`src/rtl/scanner_pkg.sv`:
```
// Shared definitions for the scanner pair and its transfer receiver:
// comm codes, scanner and receiver state encodings, default word width.
package scanner_pkg;

    localparam int unsigned DATA_W_DEFAULT = 8;

    typedef enum logic [1:0] {
        INACTIVE      = 2'b00,
        GO_TO_STANDBY = 2'b01,
        START_SCAN    = 2'b10,
        START_FLUSH   = 2'b11
    } comm_t;

    // READY_TO_TRANSFER is signalled on the GO_TO_STANDBY code
    localparam comm_t READY_TO_TRANSFER = GO_TO_STANDBY;

    typedef enum logic [2:0] {
        SCAN_IDLE     = 3'b000,
        SCAN_STANDBY  = 3'b001,
        SCAN_SCANNING = 3'b010,
        SCAN_FLUSHING = 3'b011,
        SCAN_READY    = 3'b100
    } scan_state_t;

    typedef enum logic [2:0] {
        RX_IDLE    = 3'b000,
        RX_GRANT   = 3'b001,
        RX_RECEIVE = 3'b010,
        RX_DONE    = 3'b011,
        RX_ERROR   = 3'b100
    } rx_state_t;

endpackage

```
`src/rtl/rx_commit_fifo.sv`:
```
// FIFO with a speculative (working) write pointer that is either committed
// to the reader or rolled back; show-ahead read of committed data only.
module rx_commit_fifo #(
    parameter int unsigned DATA_W = 8,
    parameter int unsigned DEPTH  = 16
) (
    input  logic                         clk,
    input  logic                         reset,
    input  logic                         wr_en,
    input  logic [DATA_W-1:0]            wr_data,
    input  logic                         commit,
    input  logic                         rollback,
    input  logic                         rd_en,
    output logic                         wr_full,
    output logic                         rd_valid,
    output logic [DATA_W-1:0]            rd_data,
    output logic [$clog2(DEPTH+1)-1:0]   count
);

    localparam int unsigned AW = $clog2(DEPTH);
    localparam int unsigned CW = $clog2(DEPTH+1);
    localparam logic [AW:0] FULL_LEVEL = DEPTH[AW:0];

    logic [DATA_W-1:0] mem [DEPTH];
    logic [AW:0]       wr_ptr;
    logic [AW:0]       commit_ptr;
    logic [AW:0]       rd_ptr;
    logic [AW:0]       used;
    logic [AW:0]       working_used;
    logic              pop;

    assign used         = commit_ptr - rd_ptr;
    assign working_used = wr_ptr - rd_ptr;
    assign count        = CW'(used);
    assign wr_full      = (working_used == FULL_LEVEL);
    assign rd_valid     = (used != '0);
    assign rd_data      = rd_valid ? mem[rd_ptr[AW-1:0]] : '0;
    assign pop          = rd_en && rd_valid;

    always_ff @(posedge clk) begin
        if (reset) begin
            wr_ptr     <= '0;
            commit_ptr <= '0;
            rd_ptr     <= '0;
        end else begin
            if (rollback)
                wr_ptr <= commit_ptr;
            else if (wr_en)
                wr_ptr <= wr_ptr + 1'b1;
            if (commit)
                commit_ptr <= wr_ptr;
            if (pop)
                rd_ptr <= rd_ptr + 1'b1;
        end
    end

    always_ff @(posedge clk) begin
        if (wr_en && !rollback)
            mem[wr_ptr[AW-1:0]] <= wr_data;
    end

endmodule

```
`src/rtl/scan_transfer_receiver.sv`:
```
// Receiving end of the scanner transfer protocol: grant, stream in, commit or
// roll back. Optional macro RX_CHECKSUM_EN adds a running-XOR check on tx_last.
module scan_transfer_receiver
    import scanner_pkg::*;
#(
    parameter int unsigned DATA_W  = DATA_W_DEFAULT,
    parameter int unsigned DEPTH   = 16,
    parameter int unsigned TIMEOUT = 255
) (
    input  logic                        clk,
    input  logic                        reset,
    input  logic [1:0]                  scan_comm,
    input  logic [3:0]                  scan_count,
    output logic                        start_transfer,
    input  logic                        tx_valid,
    input  logic [DATA_W-1:0]           tx_data,
    input  logic                        tx_last,
    input  logic [DATA_W-1:0]           tx_chk,
    output logic                        tx_ready,
    input  logic                        rd_en,
    output logic                        rd_valid,
    output logic [DATA_W-1:0]           rd_data,
    output logic [$clog2(DEPTH+1)-1:0]  fill_count,
    output logic [2:0]                  state_code,
    output logic                        xfer_error
);

    localparam int unsigned TW = $clog2(TIMEOUT+1);

    rx_state_t   state, state_next;
    logic [3:0]  expected, expected_next;
    logic [TW-1:0] timer, timer_next;
    logic        wr_en, commit, rollback, wr_full, chk_ok, space_ok;
    logic [31:0] space;

    assign space      = DEPTH - 32'(fill_count);
    assign space_ok   = (space >= 32'(scan_count));
    assign state_code = state;

`ifdef RX_CHECKSUM_EN
    logic [DATA_W-1:0] chk_acc;

    always_ff @(posedge clk) begin
        if (reset || state == RX_GRANT)
            chk_acc <= '0;
        else if (wr_en)
            chk_acc <= chk_acc ^ tx_data;
    end

    assign chk_ok = ((chk_acc ^ tx_data) == tx_chk);
`else
    logic unused_chk;
    assign unused_chk = ^tx_chk;
    assign chk_ok     = 1'b1;
`endif

    always_ff @(posedge clk) begin
        if (reset) begin
            state      <= RX_IDLE;
            expected   <= '0;
            timer      <= '0;
            xfer_error <= 1'b0;
        end else begin
            state    <= state_next;
            expected <= expected_next;
            timer    <= timer_next;
            if (state == RX_ERROR)
                xfer_error <= 1'b1;
        end
    end

    always_comb begin
        state_next     = state;
        expected_next  = expected;
        timer_next     = timer;
        start_transfer = 1'b0;
        tx_ready       = 1'b0;
        wr_en          = 1'b0;
        commit         = 1'b0;
        rollback       = 1'b0;
        case (state)
            RX_IDLE: begin
                if (scan_comm == READY_TO_TRANSFER && scan_count != '0 && space_ok)
                    state_next = RX_GRANT;
            end
            RX_GRANT: begin
                start_transfer = 1'b1;
                expected_next  = scan_count;
                timer_next     = '0;
                state_next     = RX_RECEIVE;
            end
            RX_RECEIVE: begin
                tx_ready = !wr_full;
                // flush wins over a word offered in the same cycle
                if (scan_comm == START_FLUSH) begin
                    rollback   = 1'b1;
                    state_next = RX_IDLE;
                end else if (tx_valid && !wr_full) begin
                    wr_en         = 1'b1;
                    expected_next = expected - 1'b1;
                    timer_next    = '0;
                    if (tx_last)
                        state_next = (expected == 4'd1 && chk_ok) ? RX_DONE : RX_ERROR;
                    else if (expected == 4'd1)
                        state_next = RX_ERROR;
                end else begin
                    timer_next = timer + 1'b1;
                    if (timer == TW'(TIMEOUT - 1))
                        state_next = RX_ERROR;
                end
            end
            RX_DONE: begin
                commit     = 1'b1;
                state_next = RX_IDLE;
            end
            RX_ERROR: begin
                rollback   = 1'b1;
                state_next = RX_IDLE;
            end
            default: state_next = RX_IDLE;
        endcase
    end

    rx_commit_fifo #(
        .DATA_W (DATA_W),
        .DEPTH  (DEPTH)
    ) u_fifo (
        .clk      (clk),
        .reset    (reset),
        .wr_en    (wr_en),
        .wr_data  (tx_data),
        .commit   (commit),
        .rollback (rollback),
        .rd_en    (rd_en),
        .wr_full  (wr_full),
        .rd_valid (rd_valid),
        .rd_data  (rd_data),
        .count    (fill_count)
    );

endmodule

```
`config.mk`:
```
export PLATFORM = ihp-sg13g2
export DESIGN_NAME = scan_transfer_receiver
export DESIGN_NICKNAME = d
export VERILOG_FILES = /design/src/rtl/scanner_pkg.sv /design/src/rtl/rx_commit_fifo.sv /design/src/rtl/scan_transfer_receiver.sv
export SDC_FILE = /design/constraint.sdc
export NUM_CORES = 1
export LEC_CHECK = 0
export ABC_CLOCK_PERIOD_IN_PS = 2500
export BUFFER_PORTS_ARGS = -buffer_cell sg13g2_buf_2
export CORE_MARGIN = 20
export CORE_UTILIZATION = 40
export CTS_BUF_LIST = sg13g2_buf_8
export DETAILED_ROUTE_END_ITERATION = 8
export PLACE_DENSITY = 0.61
export SYNTH_ARGS = -nofsm -noshare
export SYNTH_HDL_FRONTEND = slang
export SYNTH_HIERARCHICAL = 1
export SYNTH_SLANG_ARGS = --single-unit
```
`constraint.sdc`:
```
create_clock -name clk -period 2.5 [get_ports clk]
set_clock_uncertainty 0.1 [all_clocks]
set_input_delay 0.5 -clock clk [delete_from_list [all_inputs] [get_ports clk]]
set_output_delay 0.5 -clock clk [all_outputs]
set_load 0.03 [all_outputs]
```
### After elaboration in Yosys (flattened, before gate mapping)

Memory sizes are Yosys's and may differ from the RTL's. A register that Yosys moved wholly into a read port is not among the register bits.
Index checks and enable logic that the tools add are counted.

| storage, ports and cells | value |
|---|---|
| register bits | 31 |
| bits in writable memories | 128 |
| input bits | 27 |
| output and inout bits | 20 |
| word-level logic and storage cells | 74 |
| memories | 1 |

| operators by class | value |
|---|---|
| add/subtract/negate cells | 7 |
| magnitude comparators | 1 |
| eq/ne operators | 14 |
| mux-type cells | 29 |
| reduce and logical (&&, ||, !) cells | 15 |

Memories:

| memory | depth | bits a word | read ports | clocked after Yosys merged registers in | wr ports | line | RTL |
|---|---|---|---|---|---|---|---|
| u_fifo.mem | 16 | 8 | 1 | 1 | 1 | rx_commit_fifo.sv:24 | `logic [DATA_W-1:0] mem [DEPTH];` |

Operators with widths:

| operator | number |
|---|---|
| greater-or-equal comparator 32 x 4 -> 1 bit | 1 |
| two-way mux 8 bit | 3 |
| two-way mux 3 bit | 7 |
| two-way mux 4 bit | 4 |
| one-hot mux 8 bit (2 select lines) | 1 |
| adder 5 x 1 -> 5 bit, second input constant | 2 |
| two-way mux 5 bit | 2 |
| subtractor 5 bit | 2 |
| two-way mux 1 bit | 9 |
| one-hot mux 3 bit (3 select lines) | 1 |
| adder 8 x 1 -> 8 bit, second input constant | 1 |
| == test 8 bit, second input constant | 1 |
| one-hot mux 4 bit (2 select lines) | 1 |
| == test 3 x 2 -> 1 bit, second input constant | 2 |
| inequality test 2 bit, second input constant | 3 |
| AND reduction 3 bit | 2 |
| subtractor 5 x 5 -> 6 bit, first input constant | 1 |
| == test 5 bit, second input constant | 1 |
| logical AND 1 bit | 5 |
| inequality test 5 bit, second input constant | 1 |
| nonzero test 5 bit | 1 |
| == test 4 x 1 -> 1 bit, second input constant | 1 |
| inequality test 4 bit, second input constant | 1 |
| nonzero test 2 bit | 2 |
| 10 further kinds | 11 |

### Depth between registers and ports, before layout

Gate-level depths: netlist (run 1).

| depth | value |
|---|---|
| word-level depth | 10 |
| gate-level depth with buffers | 13 |
| depth with buffers taken out | 11 |

### By module

Netlist (run 1), hierarchy kept.

Modules (own cells, without submodules):

| module | times used | cells each | area an instance (um^2) | seq. area each (um^2) |
|---|---|---|---|---|
| rx_commit_fifo | 1 | 504 | 12,885.9 | 7,201.4 |
| scan_transfer_receiver | 1 | 143 | 2,030.3 | 783.8 |

### Worst setup path before layout (run 1)

OpenSTA, ideal clock, no wires.

| path | value |
|---|---|
| path kind | register to register |
| from | register u_fifo.wr_ptr[0] |
| to | memory u_fifo.mem[15][0] |
| library setup time | 0.122 ns |
| arrival time | 1.596 ns |
| required time | 2.278 ns |
| setup slack | 0.682 ns |
| stages on the path, launching flop included | 13 |
| buffers on the path | 3 |
| clock period less this slack | 1.818 ns |
| cell sequence | dfrbpq_1 > buf_1 > xnor2_1 > nand3_1 > nor3_1 > nor2b_1 > and3_1 > buf_2 > nor2b_1 > nand3_1 > nor2_1 > buf_2 > mux2_1 |

| on the way | value |
|---|---|
| word-level cells in the longest chain between the ends | 10 |

RTL lines:

| what | line | RTL |
|---|---|---|
| start, declared | rx_commit_fifo.sv:25 | `logic [AW:0] wr_ptr;` |
| start signal, assigned | rx_commit_fifo.sv:47 | `wr_ptr <= commit_ptr;` |
| start signal, assigned | rx_commit_fifo.sv:49 | `wr_ptr <= wr_ptr + 1'b1;` |
| subtractor 5 bit | rx_commit_fifo.sv:33 | `assign working_used = wr_ptr - rd_ptr;` |
| == test 5 bit | rx_commit_fifo.sv:35 | `assign wr_full = (working_used == FULL_LEVEL);` |
| net wr_full | scan_transfer_receiver.sv:33 | `logic wr_en, commit, rollback, wr_full, chk_ok, space_ok;` |
| zero test 1 bit | scan_transfer_receiver.sv:98 | `end else if (tx_valid && !wr_full) begin` |
| logical AND 1 bit | scan_transfer_receiver.sv:98 |  |
| two-way mux 1 bit | scan_transfer_receiver.sv:98 |  |
| two-way mux 1 bit | scan_transfer_receiver.sv:95 | `if (scan_comm == START_FLUSH) begin` |
| two-way mux 1 bit | scan_transfer_receiver.sv:81 | `case (state)` |
| net wr_en | scan_transfer_receiver.sv:33 |  |
| logical AND 1 bit | rx_commit_fifo.sv:58 | `if (wr_en && !rollback)` |
| two-way mux 1 bit | rx_commit_fifo.sv:58 |  |
| two-way mux 1 bit (implied by the code) | rx_commit_fifo.sv:59 | `mem[wr_ptr[AW-1:0]] <= wr_data;` |
| end, declared | rx_commit_fifo.sv:24 |  |

The timed path passes the listed nets, and every way through them passes these cells.

==> flow_summary_export.csv, run 1 <==
group,metric,value,unit
run_status,status,"finished, violations left",
run_status,violations,"fanout limit",
power,switching_share,17.0,%
power,max-vdd-ir-drop,0.00633,V
timing,tns,0,ps
grt,grtUsagemetal4,0,%
power,p_seq_share,57.0,%
finish,layout-drive-gt1-share,12.5,%
setup_path,reg2reg_slack,450,ps
synthesis,syn-instance-count,647,
die,die_width,233,um
setup_path,path_buf_inv,2,
power,internal_power,5370,uW
synthesis,synth.area.top_cells,"dfrbpq_1, mux2_1, mux4_1",
finish,nNetsFinal,927,
die,die_height,233,um
drt,vias,5229,
setup_path,cp-end-kind,"output port",
placement,io_buffers,38,
worst_hold_path,worstHoldStart,"u_fifo/mem[11][4]",
timing,rsz0062_at_grt,"no",
worst_hold_path,hold_end,"u_fifo/mem[11][4]",
die,taps,0,
drt,wl,26400,um
clocking,ctsLongestPathBuffers,3,
setup_path,cpMaxStageDelayCell,"dfrbpq_1",
synthesis,synth_top_area_cell,"dfrbpq_1",
synthesis,synthMostInstantiatedCell,"dfrbpq_1",
clocking,numCtsBuffers,49,
timing,post-route-min-period,2230,ps
clocking,clk_pin_slew_worst_paths,30,ps
setup_path,cp.arrival,1630,ps
power,leakagePower,1.27,uW
timing,final-setup-viol-count,0,
grt,use_metal2,16.8,%
timing,fmax,0.448,GHz
drt,wl_per_cell,29.3,um
synthesis,synth_seq_cells,163,
setup_path,cp_data_required_time,1900,ps
setup_path,rr_worst_depth,9,
grt,globalRoute.busiestLayer,"Metal2",
drt,vias_per_cell,5.80,
power,power_density,370,mW/mm2
clocking,htree_levels,5,
synthesis,synth_common_cells,"dfrbpq_1, mux2_1, mux4_1, nor2_1, buf_1",
drt,remaining_drc_errors,0,
synthesis,yosysUniqueCellTypes,38,
setup_path,crit_family,"multiplexers",
grt,grt_max_degree,17,
clocking,cts_sinks,163,
finish,num_antenna_cells,0,
synthesis,netlist_area,0.0149,mm2
setup_path,crit_fanout,8,
worst_hold_path,hold_depth,1,
timing,worst_slew_pin_slew,510,ps
die,die-area,0.0543,mm2
finish,area_growth,17.3,%
timing,max-slew-margin-rel,79.7,%
grt,use_metal3,10.0,%
setup_path,r2r_end,"u_fifo/mem[2][5]",
die,fp-row-count,50,
timing,fin_crit_sh,89.3,%
die,core_area,0.0364,mm2
synthesis,yosys_warnings,4,
drt,dr.pass1.iters,4,
finish,final_util,48.1,%
setup_path,r2r_start,"u_fifo/wr_ptr[2]",
setup_path,worstSetupPathType,"flip-flop to output port",
synthesis,avgSynthCellArea,23.1,um2
timing,drv_fanout,1,
setup_path,max_stage_delay,330,ps
placement,gp_congestion,0.486,
clocking,post_cts_resized,0,
timing,hold_violations,0,
power,switching_power,1100,uW
die,start_util,41.0,%
synthesis,synth_top_area_share,53.5,%
placement,hpwl,18900,um
timing,hold_slack,213,ps
grt,grt_pass1_vias,5711,
flow_run,maxCapViolCount,0,
worst_hold_path,min_path_type,"flip-flop to flip-flop",
power,clkPwrFrac,34.1,%
die,ios,47,
synthesis,ys_seq_area_share,53.5,%
finish,n_fill_cell,2037,
drt,drt_iter0_markers,284,
setup_path,crit_path_start_kind,"flip-flop",
grt,gr-usage-all-layers,6.52,%
synthesis,synth_ff_type,"dfrbpq_1",
clocking,clk_latency,300,ps
finish,final_area,0.0175,mm2
grt,antenna_found_initial,0,
power,power_frac_comb,8.9,%
timing,drv_slew,0,
grt,overflow,0,
drt,drt.antenna.violating_nets,0,
clocking,cts_tree,"built",
setup_path,crit_chain,"buf_2 > mux4_1 > mux4_1 > nor2b_1 > buf_2",
placement,post_dp_cell_area,0.0163,mm2
clocking,root_buffer,"buf_8",
grt,grt_pass1_wl,40500,um
==> state kept, by name, indices dropped and copies added, names as in the netlist, named ones only <==
signal / flops
u_fifo/mem: 128
u_fifo/wr_ptr: 5
u_fifo/rd_ptr: 5
timer: 8
xfer_error: 1
expected: 4
state_code: 3
u_fifo/commit_ptr: 5
==> routing by layer <==
layer	wire length (um)	up-vias
Metal1	-	2805
Metal2	15200	2396
Metal3	10900	28
Metal4	207	0
Metal5	0	-
==> through the flow <==
step | total power, uW | std cells | worst slack, ps
finish | 6470 | 901 | 268
global route | 6670 | 901 | 109
detailed placement | 4270 | 847 | 366
floorplan | 4150 | 808 | 682
global placement | 4260 | 847 | 381
CTS | 6480 | 899 | 80.7
==> power groups by stage <==
stage / logic, uW / registers [uW] / clock network (uW)
after floorplan: 458 / 3690 / 0
after global placement: 546 / 3710 / 0
after detailed placement: 555 / 3720 / 0
after CTS: 557 / 3690 / 2240
after global routing: 628 / 3690 / 2350
final: 574 / 3690 / 2210
==> layout by cell type (no fill, tap or decap), types with 4 or more instances in the layout <==
master	count
mux2_1	131
xnor2_1	18
a21oi_1	24
and2_1	6
nor2b_1	19
xor2_1	8
a21o_1	6
nand3_1	7
or3_2	4
dfrbpq_1	163
nor4_1	8
nor2_1	38
nor3_1	16
nand4_1	5
buf_8	50
o21ai_1	12
tiehi	163
inv_1	16
mux4_1	40
buf_2	50
or2_1	4
nand2_1	23
nand2b_1	18
buf_1	50
==> logic make-up (layout without fill, tap and decap cells) <==
| family | Yosys count | in the layout | share of synthesized area [%] |
|---|---|---|---|
| AO/OA/AOI/OAI | 48 | 48 | 3.26 |
| XOR/XNOR | 26 | 26 | 2.53 |
| buffers and inverters | 73 | 166 | 4.45 |
| flip-flops | 163 | 163 | 53.5 |
| multiplexers | 171 | 171 | 26.2 |
| other | 2 | 163 | 0.0973 |
| AND/OR/NAND/NOR | 164 | 164 | 9.97 |
==> area by class of cell <==
type                       instances  area, um2  area share (%)
clock buffer                      49       1160            6.60
inverter                          13       70.8           0.404
timing repair buffer             101        840            4.80
multi-input combinational        409       6250            35.7
clock inverter                     3       16.3          0.0933
sequential                       163       7990            45.6
tie                              163       1180            6.76
==> worst register-to-register path, stage by stage, from the launching register on <==
cell	delay (ps)
dfrbpq_1	270
xor2_1	160
nor3_1	80
nor2b_1	170
and3_1	200
nor2b_1	160
nand3b_1	190
nor2_1	120
buf_1	240
mux2_1	220
==> timing repair <==
action	4_1_cts	5_1_grt
setup buffers	0	2
hold buffers	0	0
endpoints found under the setup margin	0	5
==> worst max-delay path by stage <==
stage	start	end	slack, ps	depth (start not counted)
final	flip-flop	rd_data[5]	270	5
after global routing	flip-flop	rd_data[4]	110	5
after floorplan	u_fifo/wr_ptr[0]	u_fifo/mem[15][0]	680	12
after detailed placement	tx_valid	u_fifo/mem[2][5]	370	8
after global placement	tx_valid	u_fifo/mem[2][6]	380	8
after CTS	u_fifo/rd_ptr[0]	rd_data[3]	80	7
Power figures use the tool's default switching activity.
==> run 2: changes to the inputs <==
Settings changed: ABC_CLOCK_PERIOD_IN_PS 2500 to 2800, REMOVE_ABC_BUFFERS set to 1.
Clock period 2.5 ns to 2.8 ns, I/O delays scaled along.
==> run 2 against run 1 <==
Net effect:
- the run still ends with fanout limit unresolved
- largest cell class unchanged
- via count up 0.96%
- critical path type unchanged
- design area down 0.36%
- sequential share of layout area up 0.17 points
- flip-flop and latch count unchanged
- die area unchanged
- global-route usage about the same
==> flow_summary_export.csv, run 2 (synthesis gave the netlist of run 1 again) <==
group,metric,value,unit
run_status,status,"finished, violations left",
run_status,violations,"fanout limit",
worst_hold_path,min_path_type,"flip-flop to flip-flop",
die,die-area,0.0543,mm2
timing,worst_slew_pin_slew,510,ps
grt,overflow,0,
grt,grt_pass1_vias,5728,
die,fp-row-count,50,
power,leakagePower,1.28,uW
drt,vias,5279,
grt,grt_pass1_wl,40600,um
drt,remaining_drc_errors,0,
clocking,htree_levels,5,
drt,drt.antenna.violating_nets,0,
timing,fin_ws,360,ps
timing,post-route-min-period,2440,ps
clocking,hold_buffers,0,
finish,final_cell_mix,"dfrbpq_1, tiehi, mux2_1",
timing,rsz0062_at_grt,"no",
drt,wl_per_cell,28.9,um
placement,gp_congestion,0.475,
timing,max-slew-margin-rel,79.6,%
grt,grt_max_degree,17,
finish,num_antenna_cells,0,
power,power_density,331,mW/mm2
die,die_width,233,um
setup_path,worstSetupPathType,"flip-flop to output port",
timing,hold_violations,0,
setup_path,crit_path_start_kind,"flip-flop",
drt,dr.pass1.iters,4,
finish,nNetsFinal,923,
drt,drt_iter0_markers,242,
timing,drv_slew,0,
timing,final-setup-viol-count,0,
clocking,post-cts-setup-buffers,0,
timing,hold_slack,216,ps
clocking,clk_latency,300,ps
timing,fmax,0.410,GHz
power,total_power,5770,uW
drt,wl,26000,um
setup_path,cp-end-kind,"output port",
finish,n_fill_cell,2024,
grt,antenna_found_initial,0,
clocking,ctsLongestPathBuffers,3,
clocking,clk_pin_slew_worst_paths,30,ps
clocking,numCtsBuffers,49,
clocking,post_cts_resized,0,
grt,gr-usage-all-layers,6.48,%
placement,io_buffers,38,
timing,drv_fanout,1,
die,ios,47,
placement,hpwl,19600,um
drt,vias_per_cell,5.89,
setup_path,cp_data_required_time,2140,ps
setup_path,cp.arrival,1780,ps
die,die_height,233,um
setup_path,crit_fanout,8,
clocking,cts_sinks,163,
clocking,root_buffer,"buf_8",
placement,pre_cts_ws,506,ps
timing,fin_crit_sh,87.1,%
finish,area_growth,16.9,%
die,taps,0,
flow_run,maxCapViolCount,0,
power,max-vdd-ir-drop,0.00463,V
timing,tns,0,ps
clocking,cts_tree,"built",
finish,multiInputGateArea,0.00625,mm2
die,core_area,0.0364,mm2
finish,layout-drive-gt1-share,11.4,%
finish,largest_reg_flops,128,
die,start_util,41.0,%
finish,seqCellArea,0.00799,mm2
[run 2: cell types whose count changed in the layout (fill, tap and decap cells not counted), sizes merged]
cell / previous run / this run
buf: 150 / 146
[run 2: area by class of cell]
type	instances	share of cell area, %
multi-input cells	409	35.9
tie cells	163	6.78
clock inverters	3	0.0936
inverters	13	0.406
clock buffers	49	6.63
repair buffers	97	4.45
flip-flops and latches	163	45.8
[run 2: per-layer routing]
metal   routed length, um  share of wire, %  track usage [%]
Metal4                493               1.9            0.153
Metal5                 40              0.15                0
Metal3              11300                43             10.3
Metal2              14100                54             16.1
[run 2: path summary, 6_finish.rpt]
check / start / to / slack, ps / depth (start not counted)
worst max-delay path: flip-flop / rd_data[1] / 360 / 5
worst max register to register: u_fifo/rd_ptr[0] / u_fifo/mem[10][3] / 580 / 10
worst min register to register: u_fifo/mem[4][5] / u_fifo/mem[4][5] / 220 / 1
worst min-delay path: u_fifo/mem[4][5] / u_fifo/mem[4][5] / 220 / 1
[run 2: per-stage QoR]
step,cell area (um2),instances,utilization [%]
CTS,17400,897,47.9
finish,17400,897,47.9
global placement,16300,845,44.7
global route,17400,897,47.9
detailed placement,16300,845,44.7
floorplan,15500,748,-
[run 2: power by group]
group          switching (uW)  internal [uW]  total [uW]
combinational             258            244         503
sequential               43.3           3250        3290
clock                     695           1280        1980
total                     996           4780        5770
[run 2: critical path: stages (launching register included)]
cell      delay, ps
dfrbpq_1        360
buf_1           300
mux4_1          330
mux4_1          260
nor2b_1         110
buf_2           120
==> run 3: changes to the inputs <==
==> constraint.sdc (replaced) <==
create_clock -name clk -period 2.8 [get_ports clk]
set_clock_uncertainty 0.1 [all_clocks]
set_input_delay 0.28 -clock clk [delete_from_list [all_inputs] [get_ports clk]]
set_output_delay 0.28 -clock clk [all_outputs]
set_load 0.03 [all_outputs]
==> run 3 against run 2 <==
Net effect:
- largest cell class unchanged
- sequential share of layout area is essentially flat
- clock power is essentially flat
- critical path depth grew 1
- the flow still finishes with violations (fanout limit)
- utilization is essentially flat
- first-iteration DRC count shrank 4.5%
==> flow_summary_export.csv, run 3 (synthesis gave the netlist of run 1 again) <==
group,metric,value,unit
power,p_seq_share,57.0,%
drt,vias,5314,
finish,largest_reg_flops,128,
setup_path,crit_path_start_kind,"flip-flop",
timing,drv_fanout,1,
timing,fin_crit_sh,81.7,%
die,fp-row-count,50,
timing,tns,0,ps
flow_run,maxCapViolCount,0,
grt,gr-usage-all-layers,6.60,%
power,internal_power,4780,uW
power,total_power,5770,uW
clocking,hold_buffers,0,
setup_path,cp-end-kind,"output port",
drt,dr.pass1.iters,4,
timing,worst_slew_pin_slew,516,ps
placement,hpwl,19200,um
run_status,status,"finished, violations left",
drt,drt_iter0_markers,231,
finish,layout-drive-gt1-share,11.6,%
drt,wl,26300,um
placement,gp_congestion,0.471,
setup_path,worstSetupPathType,"flip-flop to output port",
clocking,htree_levels,5,
clocking,post_cts_resized,0,
timing,max-slew-margin-rel,79.4,%
die,taps,0,
timing,final-setup-viol-count,0,
grt,grt_pass1_vias,5823,
die,core_area,0.0364,mm2
finish,area_growth,16.9,%
drt,drt.antenna.violating_nets,0,
drt,vias_per_cell,5.92,
grt,overflow,0,
finish,nNetsFinal,923,
timing,fmax,0.437,GHz
run_status,violations,"fanout limit",
clocking,clk_latency,300,ps
setup_path,cp.arrival,1910,ps
timing,hold_violations,0,
clocking,post-cts-setup-buffers,0,
die,ios,47,
finish,n_fill_cell,2041,
die,start_util,41.0,%
clocking,root_buffer,"buf_8",
grt,grt_pass1_wl,41100,um
die,die-area,0.0543,mm2
timing,drv_slew,0,
power,switching_share,17.3,%
setup_path,cp_data_required_time,2420,ps
power,switching_power,996,uW
power,clkPwrFrac,34.3,%
grt,antenna_found_initial,0,
die,die_height,233,um
finish,num_antenna_cells,0,
clocking,clk_pin_slew_worst_paths,30,ps
power,leakagePower,1.27,uW
placement,io_buffers,38,
power,power_frac_comb,8.7,%
grt,grt_max_degree,17,
timing,post-route-min-period,2290,ps
die,die_width,233,um
timing,rsz0062_at_grt,"no",
drt,remaining_drc_errors,0,
setup_path,crit_fanout,8,
worst_hold_path,min_path_type,"primary input to flip-flop",
clocking,cts_sinks,163,
drt,wl_per_cell,29.4,um
clocking,cts_tree,"built",
clocking,ctsLongestPathBuffers,3,
finish,final_cell_mix,"dfrbpq_1, tiehi, mux2_1",
power,power_density,331,mW/mm2
power,max-vdd-ir-drop,0.00307,V
setup_path,reg2reg_slack,610,ps
clocking,numCtsBuffers,49,
run 3: per-layer routing:
layer,vias up,share of wire [%],routed length [um],global-route usage (%)
Metal5,-,0,0,0
Metal4,0,0.99,262,0
Metal3,63,45,11900,11.0
Metal2,2451,54,14200,16.0
Metal1,2800,-,-,-
run 3: final cells by class:
class	count	area [um2]	share of cell area, %
Sequential cell	163	7990	45.8
Multi-Input combinational cell	409	6250	35.8
Tie cell	163	1180	6.78
Clock buffer	49	1160	6.63
Timing Repair Buffer	97	780	4.47
Inverter	13	70.8	0.406
Clock inverter	3	16.3	0.0936
run 3: power by group through the flow:
stage	clock network, uW	logic (uW)	registers [uW]
6_report	1980	500	3290
5_1_grt	2110	550	3300
4_1_cts	2010	503	3290
3_5_place_dp	0	500	3320
3_3_place_gp	0	491	3320
2_1_floorplan	0	345	3310
run 3: worst max-delay path: stages, from the launching register on:
cell and delay, ps:
dfrbpq_1 380, buf_2 300, buf_1 250, mux4_1 290, mux4_1 190, nor2b_1 80
buf_2 120
run 3: worst paths after layout:
check	start	end	cells after the start
max	flip-flop	rd_data[6]	6
min	reset	u_fifo/rd_ptr[0]	2
max reg2reg	u_fifo/wr_ptr[2]	u_fifo/mem[5][2]	9
min reg2reg	u_fifo/mem[5][4]	u_fifo/mem[5][4]	1
run 3: through the flow:
step | worst slack (ps) | area (um2) | instances | hold slack [ps] | util [%]
3_5_place_dp | 576 | 16300 | 845 | 210 | 44.7
6_report | 512 | 17400 | 897 | 29.5 | 48.0
4_1_cts | 453 | 17400 | 897 | 15.7 | 48.0
3_3_place_gp | 539 | 16300 | 845 | 208 | 44.7
5_1_grt | 362 | 17400 | 897 | 18.5 | 48.0
2_1_floorplan | 594 | 15500 | 748 | 194 | -
